--- config.mk ---
export PLATFORM = ihp-sg13g2
export DESIGN_NAME = ttl_clocked_addressable_demux
export DESIGN_NICKNAME = d
export VERILOG_FILES = /design/src/rtl/ttl_clocked_addressable_demux_pkg.sv /design/src/rtl/ttl_addressable_demux_block.sv /design/src/rtl/ttl_clocked_addressable_demux.sv
export SDC_FILE = /design/constraint.sdc
export NUM_CORES = 1
export LEC_CHECK = 0
export ABC_CLOCK_PERIOD_IN_PS = 1400
export BUFFER_PORTS_ARGS = -buffer_cell sg13g2_buf_2
export CAP_MARGIN = 20
export CORE_ASPECT_RATIO = 1.1
export CORE_MARGIN = 25
export CORE_UTILIZATION = 35
export DETAILED_ROUTE_END_ITERATION = 8
export GPL_TIMING_DRIVEN = 0
export MAX_ROUTING_LAYER = Metal4
export PLACE_DENSITY_LB_ADDON = 0.2
export SYNTH_ARGS = -nofsm -noshare
export SYNTH_HDL_FRONTEND = slang
export SYNTH_SLANG_ARGS = --single-unit
--- constraint.sdc ---
create_clock -name Clk -period 1.4 [get_ports Clk]
set_clock_uncertainty 0.2 [all_clocks]
set_input_delay 0.14 -clock Clk [delete_from_list [all_inputs] [get_ports Clk]]
set_output_delay 0.14 -clock Clk [all_outputs]
set_load 0.02 [all_outputs]
--- src/rtl/ttl_clocked_addressable_demux_pkg.sv ---
// ---------------------------------------------------------------------------
// ttl_clocked_addressable_demux_pkg
//
// Shared definitions for the clocked addressable demultiplexer:
//   mode_e     - store mode encoding carried on the Mode input
//   next_addr  - shared pointer advance rule, returns {wrap, next}
// ---------------------------------------------------------------------------
package ttl_clocked_addressable_demux_pkg;

    typedef enum logic [1:0] {
        MODE_HOLD  = 2'b00,
        MODE_WRITE = 2'b01,
        MODE_DEMUX = 2'b10,
        MODE_SCAN  = 2'b11
    } mode_e;

    // Width of the address argument/result of next_addr. The function is
    // shared by every parametrisation, so it works on a fixed wide address
    // and callers cast down to their own pointer width.
    localparam int unsigned NEXT_ADDR_W = 32;

    // Pointer advance rule.
    //   scan = 0 : pointer simply takes the effective address, no wrap.
    //   scan = 1 : step by one; the last legal address, or any address past
    //              it (reachable only for non power-of-two widths), returns
    //              to zero and raises wrap.
    function automatic logic [NEXT_ADDR_W:0] next_addr(
        input logic [NEXT_ADDR_W-1:0] addr,
        input logic                   scan,
        input int unsigned            width_out
    );
        logic [NEXT_ADDR_W:0] res;
        if (!scan) begin
            res = {1'b0, addr};
        end else if (addr >= NEXT_ADDR_W'(width_out - 1)) begin
            res = {1'b1, {NEXT_ADDR_W{1'b0}}};
        end else begin
            res = {1'b0, addr + 1'b1};
        end
        return res;
    endfunction

endpackage

--- src/rtl/ttl_addressable_demux_block.sv ---
// ---------------------------------------------------------------------------
// ttl_addressable_demux_block
//
// One channel of the addressable demultiplexer: WIDTH_OUT stored bits, one
// of which is addressed per clock edge.
//
// Ports:
//   Clk        in   rising-edge clock
//   Clear_bar  in   asynchronous active-low clear of all stored bits
//   Enable_bar in   active-low store enable for this channel
//   Mode       in   HOLD / WRITE / DEMUX / SCAN (see package)
//   addr       in   effective address chosen by the top level
//   D          in   data bit for this channel
//   store      out  stored bits, true polarity
// ---------------------------------------------------------------------------
module ttl_addressable_demux_block
    import ttl_clocked_addressable_demux_pkg::*;
#(
    parameter int WIDTH_OUT = 8,
    localparam int WIDTH_IN = $clog2(WIDTH_OUT)
) (
    input  logic                 Clk,
    input  logic                 Clear_bar,
    input  logic                 Enable_bar,
    input  logic [1:0]           Mode,
    input  logic [WIDTH_IN-1:0]  addr,
    input  logic                 D,
    output logic [WIDTH_OUT-1:0] store
);

    logic [WIDTH_OUT-1:0] store_d;
    logic [WIDTH_OUT-1:0] store_q;

    // Address matching is done bit-by-bit against every legal index, so an
    // out-of-range address simply matches nothing: WRITE/SCAN leave the
    // store untouched and DEMUX clears every bit.
    always_comb begin
        store_d = store_q;
        if (!Enable_bar) begin
            case (Mode)
                MODE_WRITE, MODE_SCAN: begin
                    for (int i = 0; i < WIDTH_OUT; i++) begin
                        if (addr == WIDTH_IN'(i)) begin
                            store_d[i] = D;
                        end
                    end
                end
                MODE_DEMUX: begin
                    for (int i = 0; i < WIDTH_OUT; i++) begin
                        store_d[i] = (addr == WIDTH_IN'(i)) ? D : 1'b0;
                    end
                end
                default: begin
                    store_d = store_q;
                end
            endcase
        end
    end

    always_ff @(posedge Clk or negedge Clear_bar) begin
        if (!Clear_bar) begin
            store_q <= '0;
        end else begin
            store_q <= store_d;
        end
    end

    assign store = store_q;

endmodule

--- src/rtl/ttl_clocked_addressable_demux.sv ---
// ---------------------------------------------------------------------------
// ttl_clocked_addressable_demux
//
// BLOCKS independent channels sharing one address pointer. Each channel
// steers its data bit into one of WIDTH_OUT stored outputs. The pointer can
// be loaded from A or auto-scan with wrap-around.
//
// Ports:
//   Clk        in   rising-edge clock
//   Clear_bar  in   asynchronous active-low reset (stores, pointer, Wrap)
//   Enable_bar in   [BLOCKS] per-channel store enable, active-low
//   Mode       in   [2] 00 HOLD, 01 WRITE, 10 DEMUX, 11 SCAN
//   Load       in   use A instead of the pointer as this edge's address
//   A          in   [WIDTH_IN] address
//   D          in   [BLOCKS] per-channel data bit
//   Addr_out   out  [WIDTH_IN] current pointer value
//   Wrap       out  one-cycle pulse after a SCAN edge that wrapped
//   Q_2D       out  [BLOCKS*WIDTH_OUT] stored outputs, channel b at
//                   [b*WIDTH_OUT +: WIDTH_OUT], inverted when INVERT_OUT=1
// ---------------------------------------------------------------------------
module ttl_clocked_addressable_demux
    import ttl_clocked_addressable_demux_pkg::*;
#(
    parameter int BLOCKS     = 2,
    parameter int WIDTH_OUT  = 8,
    parameter bit INVERT_OUT = 1'b1,
    parameter int DELAY_RISE = 0,
    parameter int DELAY_FALL = 0,
    localparam int WIDTH_IN  = $clog2(WIDTH_OUT)
) (
    input  logic                        Clk,
    input  logic                        Clear_bar,
    input  logic [BLOCKS-1:0]           Enable_bar,
    input  logic [1:0]                  Mode,
    input  logic                        Load,
    input  logic [WIDTH_IN-1:0]         A,
    input  logic [BLOCKS-1:0]           D,
    output logic [WIDTH_IN-1:0]         Addr_out,
    output logic                        Wrap,
    output logic [BLOCKS*WIDTH_OUT-1:0] Q_2D
);

    // Parameter sanity. The rise/fall delays describe the board-level part
    // and are realised as zero in this synthesizable model; they are only
    // range-checked here.
    if (BLOCKS < 1) begin : g_chk_blocks
        $error("BLOCKS must be at least 1");
    end
    if (WIDTH_OUT < 2) begin : g_chk_width
        $error("WIDTH_OUT must be at least 2");
    end
    if (DELAY_RISE < 0 || DELAY_FALL < 0) begin : g_chk_delay
        $error("DELAY_RISE/DELAY_FALL must be non-negative");
    end

    logic [WIDTH_IN-1:0]         addr_eff;
    logic [WIDTH_IN-1:0]         ptr_d;
    logic [WIDTH_IN-1:0]         ptr_q;
    logic                        wrap_d;
    logic                        wrap_q;
    logic                        scan;
    logic [BLOCKS*WIDTH_OUT-1:0] store_all;

    // Load overrides the pointer in every mode, HOLD included. The pointer
    // advances regardless of the channel enables.
    always_comb begin
        scan     = (Mode == MODE_SCAN);
        addr_eff = Load ? A : ptr_q;
        ptr_d    = WIDTH_IN'(next_addr(NEXT_ADDR_W'(addr_eff), scan, WIDTH_OUT));
        wrap_d   = 1'(next_addr(NEXT_ADDR_W'(addr_eff), scan, WIDTH_OUT) >> NEXT_ADDR_W);
    end

    always_ff @(posedge Clk or negedge Clear_bar) begin
        if (!Clear_bar) begin
            ptr_q  <= '0;
            wrap_q <= 1'b0;
        end else begin
            ptr_q  <= ptr_d;
            wrap_q <= wrap_d;
        end
    end

    for (genvar b = 0; b < BLOCKS; b++) begin : g_block
        ttl_addressable_demux_block #(
            .WIDTH_OUT (WIDTH_OUT)
        ) u_block (
            .Clk        (Clk),
            .Clear_bar  (Clear_bar),
            .Enable_bar (Enable_bar[b]),
            .Mode       (Mode),
            .addr       (addr_eff),
            .D          (D[b]),
            .store      (store_all[b*WIDTH_OUT +: WIDTH_OUT])
        );
    end

    // Polarity is applied after the flops so a cleared store presents all
    // ones immediately when INVERT_OUT is set.
    assign Q_2D     = INVERT_OUT ? ~store_all : store_all;
    assign Addr_out = ptr_q;
    assign Wrap     = wrap_q;

endmodule

# [Yosys cells after proc, flatten, opt, wreduce, memory -nomap -nowiden]
# Cells that the tools add are included.
[word_totals] register_bits=20 input_bits=12 output_inout_bits=20 elab_cells=97
[op_classes] addsub=1 magnitude_cmp=1 n_eq_ne=18 mux=37 n_bitwise=3 n_reduce_logical=19
[ops] op="$mux W33" n=2
[ops] op="$reduce_and A3 Y1" n=16
[ops] op="$mux W1" n=32
[ops] op="$pmux W8 S2" n=2
[ops] op="$ne A2 B1 Y1 const B" n=8
[ops] op="$not A16 Y16" n=1
[ops] op="$eq A3 B3 Y1 const B" n=4
[ops] op="$eq A3 B2 Y1 const B" n=2
[ops] op="$add A3 B1 Y4 const B" n=1
[ops] op="$eq A2 B2 Y1 const B" n=2
[ops] op="$eq A3 B1 Y1 const B" n=1
[ops] op="$ge A3 B3 Y1 const B" n=1
[ops] op="$logic_not A3 Y1" n=1
[ops] op="$mux W3" n=1
[ops] op="$eq A2 B1 Y1 const B" n=1
[ops] op="$not A1 Y1" n=2
[ops] op="$reduce_bool A2 Y1" n=1
[ops] op="$reduce_or A2 Y1" n=1

# [Depth between registers and ports, before layout]
# Gate-level depths: netlist (run 1).
[depth] depth_word=4 mapped_depth=6 mapped_depth_nobuf=4

# [Cells and area by module]
# From an unflattened synthesis (run 1), not the netlist that was laid out.
[hier_totals] cells_unflattened=152 hier_area_um2=2342.4
[modules_own_cells] module="ttl_addressable_demux_block" n_inst=2 cells_per_inst=61 area_per_inst_um2=959.8 seq_area_each_um2=391.9
[modules_own_cells] module="ttl_clocked_addressable_demux" n_inst=1 cells_per_inst=30 area_per_inst_um2=422.8 seq_area_each_um2=196.0

# [Worst setup path before layout (run 1)]
# Ideal clock, no wire load.
[synth_path] kind="reg-to-reg" from="register ptr_q[2] (netlist: Addr_out[2])" to="register g_block[1].u_block.store_q[5]" setup_time_ps=119 t_arrival_ps=885 t_required_ps=1081 slack_ps=196 stages_incl_launch_ff=6 n_path_buf=1 period_less_slack_ps=1204 path_cell_list="dfrbpq_1 mux2_1 buf_2 nand3b_1 mux2_1 a21o_1"
[synth_via] elab_chain_len=4 elab_cells_between_ends=6 cone_classes="2 x eq/ne; 3 x mux; 1 x reduce/logical"
[synth_rtl] item="start: declaration" line="ttl_clocked_addressable_demux.sv:58" rtl="logic [WIDTH_IN-1:0] ptr_q;"
[synth_rtl] item="start signal: assignment" line="ttl_clocked_addressable_demux.sv:78" rtl="ptr_q <= ptr_d;"
[synth_rtl] item="$mux W3 (*)" line="ttl_clocked_addressable_demux.sv:68" rtl="addr_eff = Load ? A : ptr_q;"
[synth_rtl] item="$eq A3 B3 Y1 (*)" line="ttl_addressable_demux_block.sv:43, ttl_addressable_demux_block.sv:50"
[synth_rtl] item="$mux W1 / $ne A2 B1 Y1 (equally long branches)"
[synth_rtl] item="$pmux W8 S2 / $reduce_and A3 Y1 (equally long branches)"
[synth_rtl] item="end signal: assignment" line="ttl_addressable_demux_block.sv:64" rtl="store_q <= store_d;"
[synth_rtl] item="end: declaration" line="ttl_addressable_demux_block.sv:32" rtl="logic [WIDTH_OUT-1:0] store_q;"
# Every way passes the cells marked *; elsewhere a longest branch is shown, timed or not.
# A chain may end at the register's enable or synchronous reset.

# [Worst setup path in the final report (run 1)]
[layout_path] from="register ptr_q[0] (netlist: Addr_out[0])" to="register g_block[1].u_block.store_q[5]"
# The elaborated chain is that of the path after synthesis.

==> impl_metrics.toml, run 1 <==
[status]
status = "completed"

[detailed_routing]
drt-total-wl_um = 5400
drtPass1Iterations = 4
drt.antenna.violating_nets = 0
wl_per_cell_um = 25.7
drt-initial-drc-count = 77
route.detailed.drc = 0
vias = 1299
avgViaCountPerCell = 6.19

[cells_and_area]
layout_commonest_cell = "buf_2"
final_cell_mix = "buf_2, nand3_1, dfrbpq_1, nand2_1, inv_1"
final_util_pct = 43.1
fin_nets = 224
fin_area_um2 = 2750
antennaDiodeCount = 0
layout-drive-gt1-share_pct = 21.4
areaGrowthSynthToFinish_pct = 19.0
fin_cells = 210

[critical_path]
critical_path_class = "reg2reg"
reg2regPathDepth = 4
rrSetupSlack_ns = 0.11
max_stage_delay_ns = 0.28
crit_chain = "mux2_1, nand3b_1, mux2_1, a21o_1"
cp.required_ns = 1.28
critPathArrivalTime_ns = 1.17
crit_path_frequent_cell = "mux2_1"
crit_fanout = 7
r2r-end = "g_block[1].u_block.store[5]"
start_kind = "register"
slowest_stage = "nand3b_1"
end_kind = "register"
rr_startpoint = "Addr_out[0]"

[yosys]
synth_largest_area_cell = "dfrbpq_1"
yosys.area.top_type_share_pct = 42.4
synth_seq_area_share_pct = 42.4
syn_avg_cell_area_um2 = 14.0
synthCells = 165
synth_area_leaders = "dfrbpq_1, nand3_1, nand2_1"
synth_flop_cell = "dfrbpq_1"
synth_nets = 177
synth_seq_cells = 20
syn_area_um2 = 2310
ys_types = 23
yosysWarnings = 1

[timing]
rsz0062_at_grt = "no"
setup_violations = 0
min_period_ns = 1.29
maxSlewViolCount = 0
slew_headroom_pct = 89.7
setup_ws_ns = 0.105
drv_fanout = 0
worst_pin_slew_ns = 0.258
tns_ns = 0
hold_violations = 0
max_freq_mhz = 772
post-route-period-util_pct = 92.5

[clock_tree]
clockBufferDepth = 2
clock_latency_ns = 0.19
cts_tree = "done"
holdBufCountCts = 0
numCtsBuffers = 5
cts_sinks = 20
cts_max_level = 2
path_clk_slew_ns = 0.04
cts-root-buf = "buf_4"

[global_route]
grt_pass1_vias = 1312
grt_max_degree = 9
antenna_found_initial = 0
gr-total-overflow = 0
grt_pass1_wl_um = 8490
grt_util_all_layers_pct = 6.30

[place]
preCtsSetupSlack_ns = -0.162
place_area_um2 = 2650
port_buffers = 30
placed_cells = 204
globalplace.congestion = 0.639
hpwlAfterDp_um = 4220

[hold_path]
hold_path_depth = 3
holdPathEnd = "Wrap"
hold_path.class = "in2reg"
min_from = "Mode[1]"

[die]
start_util_pct = 36.2
dieArea_um2 = 17200
rows = 22
core_um2 = 6390
tap_cells = 0
io_pins = 32
die_h_um = 135
die_width_um = 127

[pwr]
p_per_area_nw_per_um2 = 723
ir_drop_mv = 3.31
p_leak_uw = 0.237

[run]
max_cap_violations = 0
[Yosys cell counts (2+ instances only)]
cell type,count
and2_1,9
or2_1,3
xnor2_1,2
nor2_1,2
nand3b_1,7
a21oi_1,4
buf_2,2
mux2_1,4
o21ai_1,10
a22oi_1,3
a21o_1,3
nand3_1,25
inv_1,16
nand2_1,20
nor2b_1,6
dfrbpq_1,20
nand2b_1,8
nand4_1,9
buf_1,8
[flip-flops by register name (all words and copies together) (netlist names)]
| register | cells |
|---|---|
| g_block.u_block.store | 16 |
| Addr_out | 3 |
| Wrap | 1 |
[stage by stage]
| step | power, uW | hold slack [ns] |
|---|---|---|
| finish | 1990 | 0.00589 |
| global route | 2120 | 0.0157 |
| CTS | 2010 | 0.00512 |
| detailed placement | 1750 | 0.110 |
| global placement | 1720 | 0.103 |
| floorplan | 1490 | 0.0370 |
[cell type report]
| class | count | area [um2] |
|---|---|---|
| flip-flops and latches | 20 | 980 |
| plain buffers | 12 | 114 |
| multi-input cells | 117 | 1140 |
| fillers | 415 | 3640 |
| clock buffers | 5 | 72.6 |
| repair buffers | 40 | 356 |
| inverters | 16 | 87.1 |
[worst max-delay path: cells and delay by family (launching register included)]
family,cells,cell delay (ns)
multiplexers,2,0.39
AND/OR/NAND/NOR,1,0.28
flip-flops,1,0.20
AO/OA/AOI/OAI,1,0.11
[how the worst max path moves through the flow]
stage / cells past startpoint / slack, ns / end / from
after detailed placement: 8 / -0.16 / g_block[0].u_block.store[1] / Load
after floorplan: 5 / 0.20 / g_block[1].u_block.store[5] / Addr_out[2]
after global routing: 5 / 0.04 / g_block[1].u_block.store[1] / Addr_out[0]
final: 4 / 0.11 / g_block[1].u_block.store[5] / Addr_out[0]
after CTS: 8 / 0.04 / g_block[0].u_block.store[1] / Load
after global placement: 6 / 0.09 / g_block[1].u_block.store[5] / Load
[metal layers]
layer	GRT usage, %	wire length [um]
Metal2	11.6	2730
Metal3	7.10	2490
Metal4	0	185
Metal5	-	0
[power breakdown]
part | switching (uW) | internal [uW]
registers | 86.1 | 1030
logic | 343 | 269
clock network | 127 | 131
total | 556 | 1430
[what timing repair did]
action / CTS / global route
endpoints found under the setup margin: 0 / 7
gates resized for setup: 0 / 5
setup buffers: 0 / 1
[logic make-up after synthesis]
| group | count (synthesis) | share of synthesized area (%) |
|---|---|---|
| buffers and inverters | 28 | 8.71 |
| AO/OA/AOI/OAI | 20 | 8.55 |
| flip-flops | 20 | 42.4 |
| AND/OR/NAND/NOR | 91 | 36.0 |
| XOR/XNOR | 2 | 1.26 |
| multiplexers | 4 | 3.14 |
Note: power is estimated with default switching activity, not from simulation.
==> run 2: changes to the inputs <==
--- a/config.mk
+++ b/config.mk
@@ -10,7 +10,7 @@
 export CAP_MARGIN = 20
 export CORE_ASPECT_RATIO = 1.1
 export CORE_MARGIN = 25
-export CORE_UTILIZATION = 35
+export CORE_UTILIZATION = 50
 export DETAILED_ROUTE_END_ITERATION = 8
 export GPL_TIMING_DRIVEN = 0
 export MAX_ROUTING_LAYER = Metal4
==> run 2 against run 1 <==
Critical path depth rose by 5. Final cell count rose by 1.4%. Register-to-register slack worse by 0.03 ns. Total power down 2.7%. Largest cell class unchanged. Sequential power about the same. Global-route usage is 1.4 points higher. Critical path type is now in2reg.
==> impl_metrics.toml, run 2 (same netlist as run 1, synthesis figures left out) <==
[detailed_routing]
metal2_length_um = 2800
drt-initial-drc-count = 117
wl_metal4_um = 308
route.detailed.drc = 0
drtPass1Iterations = 4
avgViaCountPerCell = 6.22
drt-total-wl_um = 5350
wl_per_cell_um = 25.1
wl_metal3_um = 2240
vias = 1325
drt.antenna.violating_nets = 0

[clock_tree]
cts_sinks = 20
cts-root-buf = "buf_2"
clock_latency_ns = 0.20
numCtsBuffers = 5
clockBufferDepth = 2
cts_max_level = 2
cts_tree = "done"
path_clk_slew_ns = 0.06

[run]
max_cap_violations = 0

[cells_and_area]
fin_area_um2 = 2760
largest_reg_flops = 16
fin_nets = 227
layout_commonest_cell = "buf_2"
layout-drive-gt1-share_pct = 22.5
antennaDiodeCount = 0
fin_cells = 213
final_cell_mix = "buf_2, nand3_1, nand2_1"
areaGrowthSynthToFinish_pct = 19.5

[pwr]
p_per_area_nw_per_um2 = 700
ir_drop_mv = 6.03
p_leak_uw = 0.111

[critical_path]
critPathArrivalTime_ns = 1.21
crit_fanout = 8
start_kind = "primary input"
max_stage_delay_ns = 0.20
critical_path_class = "in2reg"
end_kind = "register"
cp.required_ns = 1.29
crit_chain = "buf_8, buf_1, mux2_1, buf_4, buf_2, nand3b_1, buf_4, mux2_1, a21o_1"
slowest_stage = "mux2_1"

[timing]
slew_headroom_pct = 90.3
hold_violations = 0
maxSlewViolCount = 0
tns_ns = 0
worst_pin_slew_ns = 0.243
setup_violations = 0
min_period_ns = 1.32
max_freq_mhz = 755
drv_fanout = 0
rsz0062_at_grt = "no"
post-route-period-util_pct = 94.6

[place]
place_area_um2 = 2650
port_buffers = 30
placed_cells = 204
hpwlAfterDp_um = 4180
globalplace.congestion = 0.665

[global_route]
grt_pass1_wl_um = 8340
grt_pass1_vias = 1254
grt_use_metal3_pct = 8.28
grt_use_metal2_pct = 14.8
use_metal4_pct = 0
antenna_found_initial = 0
grt_max_degree = 9
grt-busiest-layer = "Metal2"
grt_util_all_layers_pct = 7.74
gr-total-overflow = 0

[die]
die_h_um = 121
rows = 18
io_pins = 32
start_util_pct = 52.8
tap_cells = 0
dieArea_um2 = 13900
die_width_um = 115
core_um2 = 4380

[hold_path]
hold_path.class = "in2reg"

[status]
status = "completed"
==> run 2: path summary, 6_finish.rpt <==
| path | cells past startpoint | endpoint | slack, ns | from |
|---|---|---|---|---|
| min in group asynchronous | 2 | g_block[1].u_block.store[3] | 0.11 | Clear_bar |
| worst max register to register | 8 | g_block[0].u_block.store[5] | 0.08 | Addr_out[1] |
| worst min register to register | 2 | g_block[1].u_block.store[7] | 0.12 | g_block[1].u_block.store[7] |
| max in group asynchronous | 3 | Wrap | 0.58 | Clear_bar |
| worst min-delay path | 4 | g_block[1].u_block.store[5] | 0.05 | Enable_bar[1] |
| worst max-delay path | 9 | g_block[1].u_block.store[5] | 0.08 | Load |
==> run 2: worst max-delay path: cells and delay by family <==
family / cells / cell delay (ns)
AOI/OAI and AO/OA: 1 / 0.11
buffers and inverters: 5 / 0.50
muxes: 2 / 0.32
and+or+nand+nor: 1 / 0.13
==> run 2: cell type report <==
type,count,area (um2)
fill,252,1610
multi-input combinational,117,1140
sequential,20,982
timing repair buffer,43,396
buffer,12,114
inverter,16,87.1
clock buffer,5,45.4
==> run 2: power breakdown <==
part	switching, uW	internal, uW
combinational	350	274
clock	122	71.2
sequential	89.3	1030
total	561	1370
==> run 2: routing by layer <==
layer   part of all wire (%)  up-vias
Metal5                     0        -
Metal4                   5.8        0
Metal3                    42       64
Metal2                    52      590
Metal1                     -      671
==> run 2: what timing repair did <==
| item | 4_1_cts | 5_1_grt |
|---|---|---|
| gates resized for setup | 0 | 7 |
| pin swaps | 0 | 3 |
| setup endpoints to repair | 1 | 8 |
| hold buffers | 1 | 0 |
| endpoints found under the hold margin | 1 | 0 |
| cloned | 0 | 0 |
| setup buffers | 2 | 1 |
==> run 2: stage by stage <==
| step | worst slack (ns) | hold slack (ns) | power (uW) | utilization [%] |
|---|---|---|---|---|
| after detailed placement | -0.211 | 0.111 | 1750 | 60.5 |
| after floorplan | 0.196 | 0.0370 | 1490 | - |
| after global routing | 0.00463 | 0.0376 | 2060 | 63.1 |
| after CTS | 0.00928 | 0.0368 | 1950 | 62.4 |
| final | 0.0761 | 0.0522 | 1930 | 63.1 |
| after global placement | 0.111 | 0.101 | 1710 | 59.0 |
==> run 3: changes to the inputs <==
--- a/config.mk
+++ b/config.mk
@@ -5,6 +5,7 @@
 export SDC_FILE = /design/constraint.sdc
 export NUM_CORES = 1
 export LEC_CHECK = 0
+export ABC_AREA = 1
 export ABC_CLOCK_PERIOD_IN_PS = 1400
 export BUFFER_PORTS_ARGS = -buffer_cell sg13g2_buf_2
 export CAP_MARGIN = 20
==> run 3 against run 2 <==
Critical path depth is the same. Non-clock buffer count shrank 6. Sequential cell count is the same. Combinational power shrank 43%. Total power shrank 25%. First-iteration DRC count grew 23%. Global-route usage shrank 0.54 points.
==> impl_metrics.toml, run 3 <==
[cells_and_area]
fill_cells = 238
layout_commonest_cell = "nand2_1"
largest_reg_flops = 16
final_cell_mix = "nand2_1, buf_2, a21oi_1"
fin_cells = 240
layout-drive-gt1-share_pct = 24.2
fin_nets = 254
final_util_pct = 63.8
areaGrowthSynthToFinish_pct = 19.5
antennaDiodeCount = 0

[die]
start_util_pct = 53.4
dieArea_um2 = 14000
die_width_um = 115
io_pins = 32
die_h_um = 122
tap_cells = 0
rows = 18
core_um2 = 4380

[pwr]
ir_drop_mv = 6.89
total_power_uw = 1450
p_leak_uw = 0.111
p_per_area_nw_per_um2 = 520

[detailed_routing]
drtPass1Iterations = 4
drt-initial-drc-count = 144
avgViaCountPerCell = 5.52
vias = 1325
drt-total-wl_um = 5090
route.detailed.drc = 0
drt.antenna.violating_nets = 0
wl_per_cell_um = 21.2

[critical_path]
end_kind = "register"
cp.required_ns = 1.28
crit_fanout = 8
start_kind = "primary input"
critPathArrivalTime_ns = 1.20
critical_path_class = "in2reg"

[yosys]
ys_types = 15
synth_xor_area_share_pct = 1.24
yosys.area.top_type_share_pct = 41.9
synth_comb_area_leader = "simple AND/OR/NAND/NOR gates"
syn_area_um2 = 2340
synth.most_common_cell = "nand2_1"
synth_nets = 202
yosys.area_share.simple_pct = 33.7
synthCells = 190
synth_seq_area_share_pct = 41.9
syn_avg_cell_area_um2 = 12.3
synth-compound-area-share_pct = 14.0
muxShareOfSynthArea_pct = 0
yosysWarnings = 1
synth_largest_area_cell = "dfrbpq_1"
synth_area_leaders = "dfrbpq_1, nand2_1, a21oi_1"
netlist_top_cells_count = "nand2_1, a21oi_1, inv_1"
synth_seq_cells = 20
synth_flop_cell = "dfrbpq_1"

[timing]
tns_ns = 0
worst_pin_slew_ns = 0.255
slew_headroom_pct = 89.8
drv_fanout = 0
setup_violations = 0
hold_violations = 0
min_period_ns = 1.32
rsz0062_at_grt = "no"
post-route-period-util_pct = 94.3
max_freq_mhz = 758
maxSlewViolCount = 0
hold_ws_ns = 0.0148

[place]
globalplace.congestion = 0.570
hpwlAfterDp_um = 3920
placed_cells = 229
port_buffers = 30

[global_route]
antenna_found_initial = 0
grt_pass1_vias = 1276
gr-total-overflow = 0
grt_pass1_wl_um = 7980
grt_max_degree = 9
grt_util_all_layers_pct = 7.20

[status]
status = "completed"

[clock_tree]
cts_tree = "done"
cts-root-buf = "buf_2"
cts_max_level = 2
cts_sinks = 20
clockBufferDepth = 2
path_clk_slew_ns = 0.06
clock_latency_ns = 0.19
numCtsBuffers = 5

[run]
max_cap_violations = 0

[hold_path]
hold_path.class = "in2reg"
-- run 3: critical path, stage by stage --
cell and delay, ns:
dlygate4sd3_1 0.35, buf_2 0.08, inv_1 0.07, a21oi_2 0.09, buf_2 0.16, inv_2 0.10, a21oi_1 0.08, nand2_1 0.07
nand2_1 0.05
-- run 3: final timing paths --
| path | start | endpoint | slack [ns] | cells past startpoint |
|---|---|---|---|---|
| setup / recovery | Mode[1] | g_block[1].u_block.store[0] | 0.08 | 9 |
| setup reg to reg | Addr_out[2] | g_block[1].u_block.store[3] | 0.20 | 7 |
| min in group asynchronous | Clear_bar | g_block[1].u_block.store[7] | 0.10 | 2 |
| hold reg to reg | g_block[1].u_block.store[7] | g_block[1].u_block.store[7] | 0.10 | 2 |
| max in group asynchronous | Clear_bar | g_block[1].u_block.store[0] | 0.60 | 3 |
| hold / removal | Enable_bar[1] | g_block[1].u_block.store[3] | 0.01 | 5 |
-- run 3: through the flow --
step                area (um2)  worst slack, ns
global route              2790           0.0125
detailed placement        2680          -0.0418
floorplan                 2340            0.333
CTS                       2750           0.0150
global placement          2610            0.229
finish                    2790           0.0803
-- run 3: area by class of cell --
class | instances | area (um2) | share of cell area (%)
inverters | 28 | 167 | 5.97
multi-input cells | 138 | 1140 | 41.0
clock buffers | 5 | 45.4 | 1.62
repair buffers | 45 | 410 | 14.7
plain buffers | 4 | 47.2 | 1.69
flip-flops and latches | 20 | 980 | 35.1
-- run 3: what timing repair did --
item,4_1_cts,5_1_grt
setup buffers,0,4
endpoints found under the hold margin,4,0
endpoints found under the setup margin,0,16
hold buffers,2,0
resized for setup,0,4
-- run 3: kinds of logic after synthesis --
logic type	Yosys count
XOR/XNOR	2
AND/OR/NAND/NOR	101
buffers and inverters	32
AO/OA/AOI/OAI	35
flip-flops	20
-- run 3: routing by layer --
| layer | track usage, % | wire length (um) | share of wire [%] |
|---|---|---|---|
| Metal2 | 14.3 | 2660 | 52 |
| Metal3 | 7.26 | 2090 | 41 |
| Metal4 | 0 | 340 | 6.7 |
| Metal5 | - | 0 | 0 |
-- run 3: report_power, final --
group	switching, uW	internal (uW)
clock network	115	71.0
logic	221	132
registers	28.1	884
